[config.mk]
export PLATFORM = ihp-sg13g2
export DESIGN_NAME = dcs_bars
export DESIGN_NICKNAME = d
export VERILOG_FILES = /design/src/rtl/dcs_bars.sv
export SDC_FILE = /design/constraint.sdc
export NUM_CORES = 1
export LEC_CHECK = 0
export BUFFER_PORTS_ARGS = -buffer_cell sg13g2_buf_2
export CAP_MARGIN = 20
export CORE_MARGIN = 18
export CORE_UTILIZATION = 50
export DETAILED_ROUTE_END_ITERATION = 12
export PLACE_DENSITY = 0.68
export SLEW_MARGIN = 5
export SYNTH_ARGS = -nofsm -noshare
export SYNTH_HDL_FRONTEND = slang
export SYNTH_SLANG_ARGS = --single-unit
[constraint.sdc]
create_clock -name clock -period 1.8 [get_ports clock]
set_input_delay 0.36 -clock clock [delete_from_list [all_inputs] [get_ports clock]]
set_output_delay 0.36 -clock clock [all_outputs]
set_load 0.05 [all_outputs]
[src/rtl/dcs_bars.sv]
// Colour-bar test-pattern source: DCS window header (2A/2B/2C) followed by W*H RGB565 pixels.
// Latency: first byte presented the cycle after start is sampled in IDLE; one byte per accepted get.
// Backpressure: pure pull source; byte held stable until get=1 while empty=0, never stalls mid-frame.
//
// Ports:
//   clock    system clock, all state on rising edge
//   reset_n  asynchronous active-low reset
//   start    frame request, only looked at in IDLE
//   dc       0 = command byte, 1 = parameter/pixel byte
//   data     current byte
//   get      consumer accepts the current byte this cycle
//   empty    no byte available (IDLE)
//   done     one-cycle pulse after the last byte of a frame is accepted
module dcs_bars #(
    parameter int W   = 240,
    parameter int H   = 240,
    parameter int BAR = 30
) (
    input  logic       clock,
    input  logic       reset_n,
    input  logic       start,
    output logic       dc,
    output logic [7:0] data,
    input  logic       get,
    output logic       empty,
    output logic       done
);

    typedef enum logic [1:0] {
        IDLE  = 2'd0,
        HEAD  = 2'd1,
        PIXEL = 2'd2
    } state_t;

    localparam logic [15:0] W_M1   = 16'(W - 1);
    localparam logic [15:0] H_M1   = 16'(H - 1);
    localparam logic [8:0]  X_LAST = 9'(W - 1);
    localparam logic [8:0]  Y_LAST = 9'(H - 1);

    state_t      state, state_nx;
    logic [3:0]  hidx, hidx_nx;
    logic [8:0]  x, x_nx;
    logic [8:0]  y, y_nx;
    logic        phase, phase_nx;   // 0 = high byte of pixel, 1 = low byte
    logic        done_nx;
    logic        accept;

    logic [31:0] bar_full;
    logic [2:0]  bar;
    logic [15:0] colour;

    // Bar index saturates at 7 so pixels past the eighth bar stay black.
    always_comb begin
        bar_full = 32'(x) / 32'(BAR);
        bar      = (bar_full > 32'd7) ? 3'd7 : bar_full[2:0];
        case (bar)
            3'd0:    colour = 16'hFFFF;
            3'd1:    colour = 16'hFFE0;
            3'd2:    colour = 16'h07FF;
            3'd3:    colour = 16'h07E0;
            3'd4:    colour = 16'hF81F;
            3'd5:    colour = 16'hF800;
            3'd6:    colour = 16'h001F;
            default: colour = 16'h0000;
        endcase
    end

    // Outputs decode registered state only; get/start never reach them.
    always_comb begin
        empty = (state == IDLE);
        dc    = 1'b0;
        data  = 8'h00;
        case (state)
            HEAD: begin
                dc = !(hidx == 4'd0 || hidx == 4'd5 || hidx == 4'd10);
                case (hidx)
                    4'd0:    data = 8'h2A;
                    4'd3:    data = W_M1[15:8];
                    4'd4:    data = W_M1[7:0];
                    4'd5:    data = 8'h2B;
                    4'd8:    data = H_M1[15:8];
                    4'd9:    data = H_M1[7:0];
                    4'd10:   data = 8'h2C;
                    default: data = 8'h00;
                endcase
            end
            PIXEL: begin
                dc   = 1'b1;
                data = phase ? colour[7:0] : colour[15:8];
            end
            default: ;
        endcase
    end

    assign accept = get && !empty;

    always_comb begin
        state_nx = state;
        hidx_nx  = hidx;
        x_nx     = x;
        y_nx     = y;
        phase_nx = phase;
        done_nx  = 1'b0;
        case (state)
            IDLE: begin
                if (start) begin
                    state_nx = HEAD;
                    hidx_nx  = 4'd0;
                end
            end
            HEAD: begin
                if (accept) begin
                    if (hidx == 4'd10) begin
                        state_nx = PIXEL;
                        x_nx     = 9'd0;
                        y_nx     = 9'd0;
                        phase_nx = 1'b0;
                    end else begin
                        hidx_nx = hidx + 4'd1;
                    end
                end
            end
            PIXEL: begin
                if (accept) begin
                    phase_nx = !phase;
                    // Counters only move once the low byte of a pixel is taken.
                    if (phase) begin
                        if (x == X_LAST) begin
                            x_nx = 9'd0;
                            if (y == Y_LAST) begin
                                y_nx     = 9'd0;
                                state_nx = IDLE;
                                done_nx  = 1'b1;
                            end else begin
                                y_nx = y + 9'd1;
                            end
                        end else begin
                            x_nx = x + 9'd1;
                        end
                    end
                end
            end
            default: state_nx = IDLE;
        endcase
    end

    always_ff @(posedge clock or negedge reset_n) begin
        if (!reset_n) begin
            state <= IDLE;
            hidx  <= 4'd0;
            x     <= 9'd0;
            y     <= 9'd0;
            phase <= 1'b0;
            done  <= 1'b0;
        end else begin
            state <= state_nx;
            hidx  <= hidx_nx;
            x     <= x_nx;
            y     <= y_nx;
            phase <= phase_nx;
            done  <= done_nx;
        end
    end

endmodule

==> flow_metrics.env, run 1 <==
export IMPL_hold_viol=0
export IMPL_timing_fmax_ghz=0.561
export IMPL_clkSlewWorstSetupHoldPaths_ns=0.05
export IMPL_place_detailed_instances=265
export IMPL_number_of_max_fanout_violations_in_the_final_report=0
export IMPL_synth_comb_area_leader="simple AND/OR/NAND/NOR gates"
export IMPL_grt_total_usage_pct=5.82
export IMPL_synth_top_area_share_pct=37.8
export IMPL_tritoncts="built"
export IMPL_setup_worst_path_end_class="primary output"
export IMPL_crit_reg2reg_launch="x[3]"
export IMPL_largest_cells_by_area_after_synthesis="sg13g2_dfrbpq_1 38%, sg13g2_o21ai_1 7.3%, sg13g2_nor2_1 5.6%"
export IMPL_antenna_fix_cells=0
export IMPL_clock_path_buffers=2
export IMPL_yosys_area_share_simple_pct=29.1
export IMPL_ff2ff_setup_slack_ns=0.21
export IMPL_slew_headroom_pct=89.5
export IMPL_ir_drop_uv=2980
export IMPL_final_fill_count=385
export IMPL_die_width_um=118
export IMPL_timing_max_cap_violations=0
export IMPL_finalNonFillerCells=277
export IMPL_antenna_found_initial=0
export IMPL_start_util_pct=52.1
export IMPL_hpwlAfterDp_mm=4.43
export IMPL_num_cts_buffers=5
export IMPL_hp_start="y[7]"
export IMPL_p_per_area_nw_per_um2=465
export IMPL_cts_root_buf="sg13g2_buf_4"
export IMPL_grt_pass1_vias=1718
export IMPL_final_layout_size_suffix_gt1_share_pct=11.6
export IMPL_grt_overflow=0
export IMPL_tap_cell_count=0
export IMPL_worstPathCellList="buf_1, and4_1, and2_1, o21ai_1, a21o_1, a21o_2, a221oi_1, buf_4"
export IMPL_detailedRoute_firstPassIterationCount=4
export IMPL_detailroute_wirelength_metal4_um=146
export IMPL_worst_hold_path_endpoint="y[7]"
export IMPL_drt_drc_violations_left=0
export IMPL_routed_via_count=1759
export IMPL_postPlaceCellArea_um2=3490
export IMPL_worstHoldPathCells=1
export IMPL_synth_lib_cells_used_distinct=28
export IMPL_critical_path_max_fanout=5
export IMPL_worst_clock_skew_ns=0.00387
export IMPL_htree_levels=2
export IMPL_ios=15
export IMPL_core_um2=6480
export IMPL_drtIter0Drc=107
export IMPL_utilization_pct=57.4
export IMPL_routedWlPerCell_um=20.8
export IMPL_status="complete, no violations"
export IMPL_critPathMaxStageDelay_ns=0.22
export IMPL_timing_final_crit_period_ns=1.78
export IMPL_synth_compound_gate_area_share_pct=18.3
export IMPL_clk_latency_ns=0.19
export IMPL_p_leak_nw=185
export IMPL_fp_dieArea_um2=14000
export IMPL_unrepaired_setup_endpoints_after_global_routing="yes"
export IMPL_yosys_top_cell_by_area="sg13g2_dfrbpq_1"
export IMPL_synth_mux_area_fraction_pct=1.08
export IMPL_final_common_cell="sg13g2_o21ai_1"
export IMPL_number_of_nets_with_antenna_violations_after_routing=0
export IMPL_synth_yosys_seq_area_share_pct=37.8
export IMPL_drv_slew=0
export IMPL_multi_input_combinational_cell_area_um2=1900
export IMPL_worstPathArrival_ns=1.42
export IMPL_metal3RoutedLength_mm=2.40
export IMPL_post_route_cell_area_um2=3720
export IMPL_critical_path_slowest_cell="sg13g2_dfrbpq_2"
export IMPL_synthesis_area_per_instance_um2=13.7
export IMPL_design_final_nets=281
export IMPL_syn2layout_area_growth_pct=10.3
export IMPL_route_layer_metal2_wl_mm=3.23
export IMPL_drt_total_wl_mm=5.77
export IMPL_tritoncts_sinks=26
export IMPL_timing_rr_end="y[6]"
export IMPL_post_syn_nets=250
export IMPL_routabilityCongestion=0.450
export IMPL_worstMarginPinSlew_ns=0.264
export IMPL_worstPathRequired_ns=1.44
export IMPL_crit_path_class="flop to primary output"
export IMPL_reg2regPathDepth=7
export IMPL_portBuffers=14
export IMPL_finalCritPeriodShare_pct=99.0
export IMPL_startpoint_type="flop"
export IMPL_die_height_um=118
export IMPL_type_of_the_worst_min_delay_path="flop to flop"
export IMPL_std_cell_rows=21
export IMPL_setup_violations=0
export IMPL_drt_vias_per_instance=6.35
export IMPL_postSynthRegisterBits=26
export IMPL_maximum_number_of_pins_on_one_net_before_global_route_repair=9
export IMPL_yosys_warnings=1
export IMPL_timing_hold_ws_ns=0.314
export IMPL_sequential_cell_area_um2=1280
export IMPL_most_common_layout_cells="27 x sg13g2_o21ai_1, 25 x sg13g2_nor2_1, 25 x sg13g2_nand2_1, 21 x sg13g2_dfrbpq_1, 21 x sg13g2_buf_1"
export IMPL_synth_xor_area_share_pct=7.32
export IMPL_grt_first_pass_wirelength_mm=9.46
export IMPL_syn_instance_count=246
export IMPL_mappedNetlistArea_um2=3370
[worst max-delay path by stage]
stage,start,end,depth (start not counted)
after global routing,x[4],data[2],8
final,x[4],data[2],8
after detailed placement,x[4],data[2],8
after global placement,x[4],data[2],8
after CTS,x[6],data[2],7
after floorplan,x[5],data[2],8
[critical path, delay by kind of cell, from the launching register on]
family | cells | cell delay, ns
simple gates | 2 | 0.25
buf+inv | 2 | 0.25
compound gates | 4 | 0.51
flops | 1 | 0.22
[final cells by class]
class                      instances  share of cell area (%)
sequential                        26                    34.5
clock inverter                     2                   0.293
timing repair buffer              38                    10.5
clock buffer                       5                    1.95
inverter                          12                    1.76
multi-input combinational        194                    51.0
[kinds of logic (layout without fill, tap and decap cells)]
| family | Yosys count | count (layout) |
|---|---|---|
| buffers and inverters | 26 | 57 |
| AO/OA/AOI/OAI | 62 | 62 |
| multiplexers | 2 | 2 |
| flip-flops | 26 | 26 |
| XOR/XNOR | 17 | 17 |
| AND/OR/NAND/NOR | 113 | 113 |
[stage by stage]
stage          worst slack (ns)  power, mW  setup TNS (ns)
2_1_floorplan           0.00729       1.34               0
3_3_place_gp              0.157       1.40               0
3_5_place_dp              0.144       1.40               0
4_1_cts                0.000992       1.67               0
5_1_grt                 -0.0824       1.81          -0.293
6_report                 0.0174       1.73               0
[where the power goes]
group	internal, mW	switching, mW	total, mW
Combinational	0.250	0.307	0.557
Sequential	0.877	0.0708	0.947
Clock	0.106	0.120	0.226
Total	1.23	0.498	1.73
[metal layers]
| metal | up-vias | global-route usage [%] | part of all wire [%] |
|---|---|---|---|
| Metal1 | 931 | - | - |
| Metal4 | 0 | 0 | 2.5 |
| Metal5 | - | 0 | 0 |
| Metal2 | 788 | 15.2 | 56 |
| Metal3 | 40 | 8.89 | 42 |
[repair_timing]
item                       in CTS  in global routing
setup buffers                   2                  3
pin swaps                       3                  3
setup endpoints to repair       8                  8
gates resized for setup         9                 13
hold buffers                    0                  0
[registers in the layout, indices dropped and copies added, names as in the netlist]
register and flops:
y 9, state 2, hidx 4, x 9, done 1, phase 1
[Yosys cell counts]
cell type	count
sg13g2_xor2_1	7
sg13g2_buf_2	2
sg13g2_and4_1	3
sg13g2_and3_1	1
sg13g2_and2_1	12
sg13g2_nand2b_1	6
sg13g2_buf_4	2
sg13g2_nand4_1	8
sg13g2_nor2b_1	6
sg13g2_dfrbpq_1	26
sg13g2_xnor2_1	10
sg13g2_a221oi_1	3
sg13g2_buf_1	8
sg13g2_a22oi_1	8
sg13g2_nor2b_2	1
sg13g2_inv_1	12
sg13g2_nand2_1	25
sg13g2_or4_1	1
sg13g2_mux2_1	2
sg13g2_a21o_1	7
sg13g2_buf_8	2
sg13g2_a21oi_1	17
sg13g2_nor2_1	26
sg13g2_nor3_1	7
sg13g2_or2_1	2
sg13g2_nand3_1	13
sg13g2_o21ai_1	27
sg13g2_nor4_1	2
No activity file was read; power rests on OpenSTA's default activity.
==> run 2, diff against run 1 <==
--- a/config.mk
+++ b/config.mk
@@ -10,7 +10,7 @@
 export CORE_MARGIN = 18
 export CORE_UTILIZATION = 50
 export DETAILED_ROUTE_END_ITERATION = 12
-export PLACE_DENSITY = 0.68
+export PLACE_DENSITY = 0.66
 export SLEW_MARGIN = 5
 export SYNTH_ARGS = -nofsm -noshare
 export SYNTH_HDL_FRONTEND = slang
==> run 2 against run 1 <==
  * Core utilization rose by 0.92 points
  * Highest routed layer unchanged
  * Critical path type unchanged
  * Clock power barely moved
  * Final cell count rose by 1.4%
  * Worst setup slack got worse by 0.017 ns
  * Critical path depth rose by 1
  * Maximum frequency fell by 0.95%
  * Global-route usage rose by 0.39 points
  * Register-to-register slack got worse by 0.05 ns
  * Via count rose by 1.9%
==> flow_metrics.env, run 2 (synthesized netlist as in run 1, its figures left out) <==
export IMPL_status="complete, no violations"
export IMPL_routedWlPerCell_um=21.6
export IMPL_fp_dieArea_um2=14000
export IMPL_maximum_number_of_pins_on_one_net_before_global_route_repair=9
export IMPL_timing_fmax_ghz=0.556
export IMPL_detailroute_wirelength_metal4_um=107
export IMPL_grt_pass1_vias=1807
export IMPL_hpwlAfterDp_mm=4.47
export IMPL_drt_total_wl_mm=6.06
export IMPL_antenna_found_initial=0
export IMPL_detailedRoute_firstPassIterationCount=5
export IMPL_drv_slew=0
export IMPL_place_detailed_instances=265
export IMPL_worstPathRequired_ns=1.44
export IMPL_number_of_max_fanout_violations_in_the_final_report=0
export IMPL_ios=15
export IMPL_final_layout_size_suffix_gt1_share_pct=11.7
export IMPL_unrepaired_setup_endpoints_after_global_routing="yes"
export IMPL_die_height_um=118
export IMPL_drt_drc_violations_left=0
export IMPL_ir_drop_uv=3420
export IMPL_syn2layout_area_growth_pct=12.0
export IMPL_metal3RoutedLength_mm=2.39
export IMPL_critical_path_max_fanout=8
export IMPL_grt_overflow=0
export IMPL_cts_root_buf="sg13g2_buf_4"
export IMPL_die_width_um=118
export IMPL_slew_headroom_pct=89.5
export IMPL_tritoncts="built"
export IMPL_std_cell_rows=21
export IMPL_routed_via_count=1793
export IMPL_postCtsHoldBufs=0
export IMPL_hold_viol=0
export IMPL_worstMarginPinSlew_ns=0.263
export IMPL_grt_first_pass_wirelength_mm=10.3
export IMPL_timing_final_crit_period_ns=1.80
export IMPL_routabilityCongestion=0.452
export IMPL_utilization_pct=58.3
export IMPL_finalNonFillerCells=281
export IMPL_antenna_fix_cells=0
export IMPL_drt_vias_per_instance=6.38
export IMPL_post_route_cell_area_um2=3780
export IMPL_drtIter0Drc=114
export IMPL_num_cts_buffers=5
export IMPL_worst_clock_skew_ns=0.00329
export IMPL_route_layer_metal2_wl_mm=3.56
export IMPL_portBuffers=14
export IMPL_p_per_area_nw_per_um2=465
export IMPL_worstPathArrival_ns=1.44
export IMPL_timing_max_cap_violations=0
export IMPL_clock_path_buffers=2
export IMPL_grt_total_usage_pct=6.21
export IMPL_design_final_nets=285
export IMPL_most_common_layout_cells="27 x sg13g2_o21ai_1, 26 x sg13g2_nor2_1, 25 x sg13g2_nand2_1, 25 x sg13g2_buf_1, 20 x sg13g2_dfrbpq_1"
export IMPL_final_common_cell="sg13g2_o21ai_1"
export IMPL_number_of_nets_with_antenna_violations_after_routing=0
export IMPL_crit_path_class="flop to primary output"
export IMPL_clkSlewWorstSetupHoldPaths_ns=0.05
export IMPL_finalCritPeriodShare_pct=100
export IMPL_setup_worst_path_end_class="primary output"
export IMPL_type_of_the_worst_min_delay_path="flop to flop"
export IMPL_tap_cell_count=0
export IMPL_startpoint_type="flop"
export IMPL_start_util_pct=52.1
export IMPL_setup_violations=0
export IMPL_htree_levels=2
export IMPL_postPlaceCellArea_um2=3490
export IMPL_largestRegisters="x: 9 flops, y: 9 flops, hidx: 4 flops"
export IMPL_p_leak_nw=183
export IMPL_tritoncts_sinks=26
export IMPL_clk_latency_ns=0.19
export IMPL_core_um2=6480
-- run 2: cell count changes in the layout (fill, tap and decap cells not counted), moves of 2 or more --
cell	before	now
sg13g2_buf_1	21	25
sg13g2_a21oi_1	17	15
sg13g2_a21oi_2	0	2
sg13g2_buf_8	4	6
-- run 2: per-layer routing --
metal | up-vias | track usage (%) | share of wire, %
Metal5 | - | 0 | 0
Metal4 | 0 | 0 | 1.8
Metal3 | 27 | 9.17 | 39
Metal2 | 825 | 16.6 | 59
Metal1 | 941 | - | -
-- run 2: final timing paths --
check / from / to / slack (ns) / depth (start not counted)
hold / removal: y[7] / y[7] / 0.29 / 1
max in group asynchronous: reset_n / x[0] / 1.11 / 2
setup / recovery: x[4] / data[3] / 0.0004 / 9
hold reg to reg: y[7] / y[7] / 0.29 / 1
min in group asynchronous: reset_n / y[3] / 0.39 / 1
setup reg to reg: x[7] / y[3] / 0.16 / 9
-- run 2: power by group --
| group | internal [mW] | switching [mW] |
|---|---|---|
| clock network | 0.106 | 0.122 |
| logic | 0.262 | 0.310 |
| registers | 0.878 | 0.0806 |
| total | 1.25 | 0.512 |
-- run 2: worst max-delay path: stages (launching register included) --
cell and delay [ns]:
sg13g2_dfrbpq_2 0.23, sg13g2_buf_8 0.09, sg13g2_nand3_1 0.04, sg13g2_o21ai_1 0.12, sg13g2_buf_1 0.10, sg13g2_a221oi_1 0.16
sg13g2_o21ai_1 0.13, sg13g2_and2_1 0.11, sg13g2_a22oi_1 0.13, sg13g2_buf_8 0.13
-- run 2: through the flow --
step / setup WS (ns) / total power [mW] / hold slack (ns) / TNS (ns)
global route: -0.136 / 1.85 / 0.306 / -0.812
finish: 0.000364 / 1.76 / 0.292 / 0
global placement: 0.168 / 1.40 / 0.280 / 0
CTS: 0.0107 / 1.66 / 0.293 / 0
floorplan: 0.00729 / 1.34 / 0.260 / 0
detailed placement: 0.148 / 1.40 / 0.280 / 0
-- run 2: layout make-up --
cell class / instances / area [um2]
clock buffers: 5 / 72.6
flip-flops and latches: 26 / 1280
repair buffers: 42 / 445
clock inverters: 2 / 10.9
fillers: 383 / 2700
multi-input cells: 194 / 1900
inverters: 12 / 65.3
-- run 2: timing repair --
item	in CTS	in global routing
gates resized for setup	11	15
pin swaps	2	4
setup endpoints to repair	8	8
setup buffers	2	7
==> run 3, diff against run 2 <==
==> constraint.sdc (replaced) <==
create_clock -name clock -period 2 [get_ports clock]
set_input_delay 0.4 -clock clock [delete_from_list [all_inputs] [get_ports clock]]
set_output_delay 0.4 -clock clock [all_outputs]
set_load 0.05 [all_outputs]
==> run 3 against run 2 <==
  * Hold slack improved by 0.013 ns
  * Sequential share of layout area rose by 1.1 points
  * Flip-flop and latch count unchanged
  * Clock power down 7%
  * Via count is 4.2% lower
==> flow_metrics.env, run 3 (synthesized netlist as in run 1, its figures left out) <==
export IMPL_grt_overflow=0
export IMPL_antenna_fix_cells=0
export IMPL_setup_worst_path_end="data[2]"
export IMPL_cts_root_buf="sg13g2_buf_4"
export IMPL_type_of_the_worst_min_delay_path="flop to flop"
export IMPL_routed_via_count=1718
export IMPL_tap_cell_count=0
export IMPL_worstPathArrival_ns=1.48
export IMPL_htree_levels=2
export IMPL_metal2_routing_resource_usage_after_global_routing_pct=16.0
export IMPL_timing_final_crit_period_ns=1.88
export IMPL_critical_path_max_fanout=8
export IMPL_setup_violations=0
export IMPL_seq_power_share_pct=55.7
export IMPL_p_per_area_nw_per_um2=414
export IMPL_num_cts_buffers=5
export IMPL_fp_dieArea_um2=14000
export IMPL_groute_layer_metal4_usage_pct=0
export IMPL_worstSetupStartpoint="x[8]"
export IMPL_power_net_switching_mw=0.445
export IMPL_clk_latency_ns=0.20
export IMPL_worst_clock_skew_ns=0.00364
export IMPL_startpoint_type="flop"
export IMPL_hp_start="y[7]"
export IMPL_detailedRoute_firstPassIterationCount=4
export IMPL_drt_total_wl_mm=5.97
export IMPL_worstMarginPinSlew_ns=0.368
export IMPL_core_um2=6480
export IMPL_ir_drop_uv=2350
export IMPL_reg2regPathDepth=6
export IMPL_die_height_um=118
export IMPL_largestRegisters="x: 9 flops, y: 9 flops, hidx: 4 flops"
export IMPL_final_fill_count=385
export IMPL_timing_rr_end="y[6]"
export IMPL_totalNegativeSetupSlack_ns=0
export IMPL_crit_path_class="flop to primary output"
export IMPL_std_cell_rows=21
export IMPL_final_layout_size_suffix_gt1_share_pct=12.3
export IMPL_status="complete, no violations"
export IMPL_global_route_usage_metal3_pct=9.42
export IMPL_p_leak_nw=189
export IMPL_ios=15
export IMPL_most_common_layout_cells="27 x sg13g2_o21ai_1, 26 x sg13g2_nor2_1, 25 x sg13g2_nand2_1, 21 x sg13g2_dfrbpq_1, 19 x sg13g2_buf_2"
export IMPL_maximum_number_of_pins_on_one_net_before_global_route_repair=9
export IMPL_grt_pass1_vias=1731
export IMPL_worstPathRequired_ns=1.60
export IMPL_gr_max_usage_layer="Metal2"
export IMPL_crit_reg2reg_launch="phase"
export IMPL_grt_first_pass_wirelength_mm=9.95
export IMPL_grt_total_usage_pct=6.14
export IMPL_number_of_nets_with_antenna_violations_after_routing=0
export IMPL_clock_path_buffers=2
export IMPL_sequential_cell_area_um2=1280
export IMPL_power_combinational_fraction_pct=30.4
export IMPL_clock_network_fraction_of_design_power_pct=14.0
export IMPL_ff2ff_setup_slack_ns=0.33
export IMPL_drt_drc_violations_left=0
export IMPL_drt_vias_per_instance=6.20
export IMPL_hold_viol=0
export IMPL_finalCritPeriodShare_pct=94.2
export IMPL_clkSlewWorstSetupHoldPaths_ns=0.05
export IMPL_slew_headroom_pct=85.3
export IMPL_number_of_max_fanout_violations_in_the_final_report=0
export IMPL_switching_share_pct=29.4
export IMPL_start_util_pct=52.1
export IMPL_drv_slew=0
export IMPL_design_final_nets=281
export IMPL_die_width_um=118
export IMPL_portBuffers=14
export IMPL_final_common_cell="sg13g2_o21ai_1"
export IMPL_drtIter0Drc=98
export IMPL_p_int_mw=1.07
export IMPL_routedWlPerCell_um=21.5
export IMPL_utilization_pct=56.4
export IMPL_tritoncts_sinks=26
export IMPL_timing_fmax_ghz=0.531
export IMPL_setup_worst_path_end_class="primary output"
export IMPL_tritoncts="built"
export IMPL_routabilityCongestion=0.455
export IMPL_timing_max_cap_violations=0
export IMPL_multi_input_combinational_cell_area_um2=1890
export IMPL_hpwlAfterDp_mm=4.47
export IMPL_antenna_found_initial=0
export IMPL_syn2layout_area_growth_pct=8.23
run 3: cell count changes in the layout (fill, tap and decap cells not counted), moves of 2 or more:
cell	change
sg13g2_buf_2	+12
sg13g2_buf_1	-8
sg13g2_buf_8	-5
sg13g2_buf_4	-3
sg13g2_a21oi_1	+2
sg13g2_a21oi_2	-2
run 3: critical path, stage by stage, from the launching register on:
cell             delay (ns)
sg13g2_dfrbpq_2        0.24
sg13g2_buf_1           0.11
sg13g2_nand3_1         0.08
sg13g2_and2_1          0.11
sg13g2_a221oi_1        0.18
sg13g2_nor3_1          0.07
sg13g2_a21o_2          0.17
sg13g2_a221oi_1        0.16
sg13g2_buf_4           0.17
run 3: area by class of cell:
type / count / share of cell area, %
clock inverters: 2 / 0.298
repair buffers: 38 / 9.15
multi-input cells: 194 / 51.6
flip-flops and latches: 26 / 35.1
inverters: 12 / 1.79
clock buffers: 5 / 1.99
run 3: how the worst min path moves through the flow:
stage / to / depth (start not counted) / slack (ns)
2_1_floorplan: y[7] / 1 / 0.26
3_3_place_gp: y[7] / 1 / 0.28
3_5_place_dp: y[7] / 1 / 0.29
4_1_cts: y[7] / 1 / 0.31
5_1_grt: y[5] / 2 / 0.33
6_report: y[7] / 1 / 0.31
run 3: per-layer routing:
layer   up-vias  routed length (um)  share of wire (%)
Metal1      930                   -                  -
Metal2      765                3390                 57
Metal3       23                2450                 41
Metal4        0                 132                2.2
Metal5        -                   0                  0
run 3: timing repair:
item / 4_1_cts / 5_1_grt
setup buffers: 0 / 7
endpoints found under the setup margin: 0 / 8
hold buffers: 0 / 0
resized for setup: 0 / 14
run 3: power groups by stage:
stage,Clock [mW],Sequential [mW],Combinational [mW]
floorplan,0,0.823,0.364
global placement,0,0.851,0.405
detailed placement,0,0.852,0.406
CTS,0.219,0.842,0.408
global route,0.240,0.849,0.500
finish,0.211,0.841,0.459
run 3: metrics by stage:
step	hold slack (ns)	power, mW	std cells	cell area [um2]	worst slack [ns]
3_3_place_gp	0.283	1.26	263	3470	0.272
2_1_floorplan	0.260	1.19	246	3370	0.0509
5_1_grt	0.330	1.59	277	3650	-0.0300
6_report	0.305	1.51	277	3650	0.115
3_5_place_dp	0.292	1.26	263	3470	0.241
4_1_cts	0.308	1.47	270	3550	0.0188
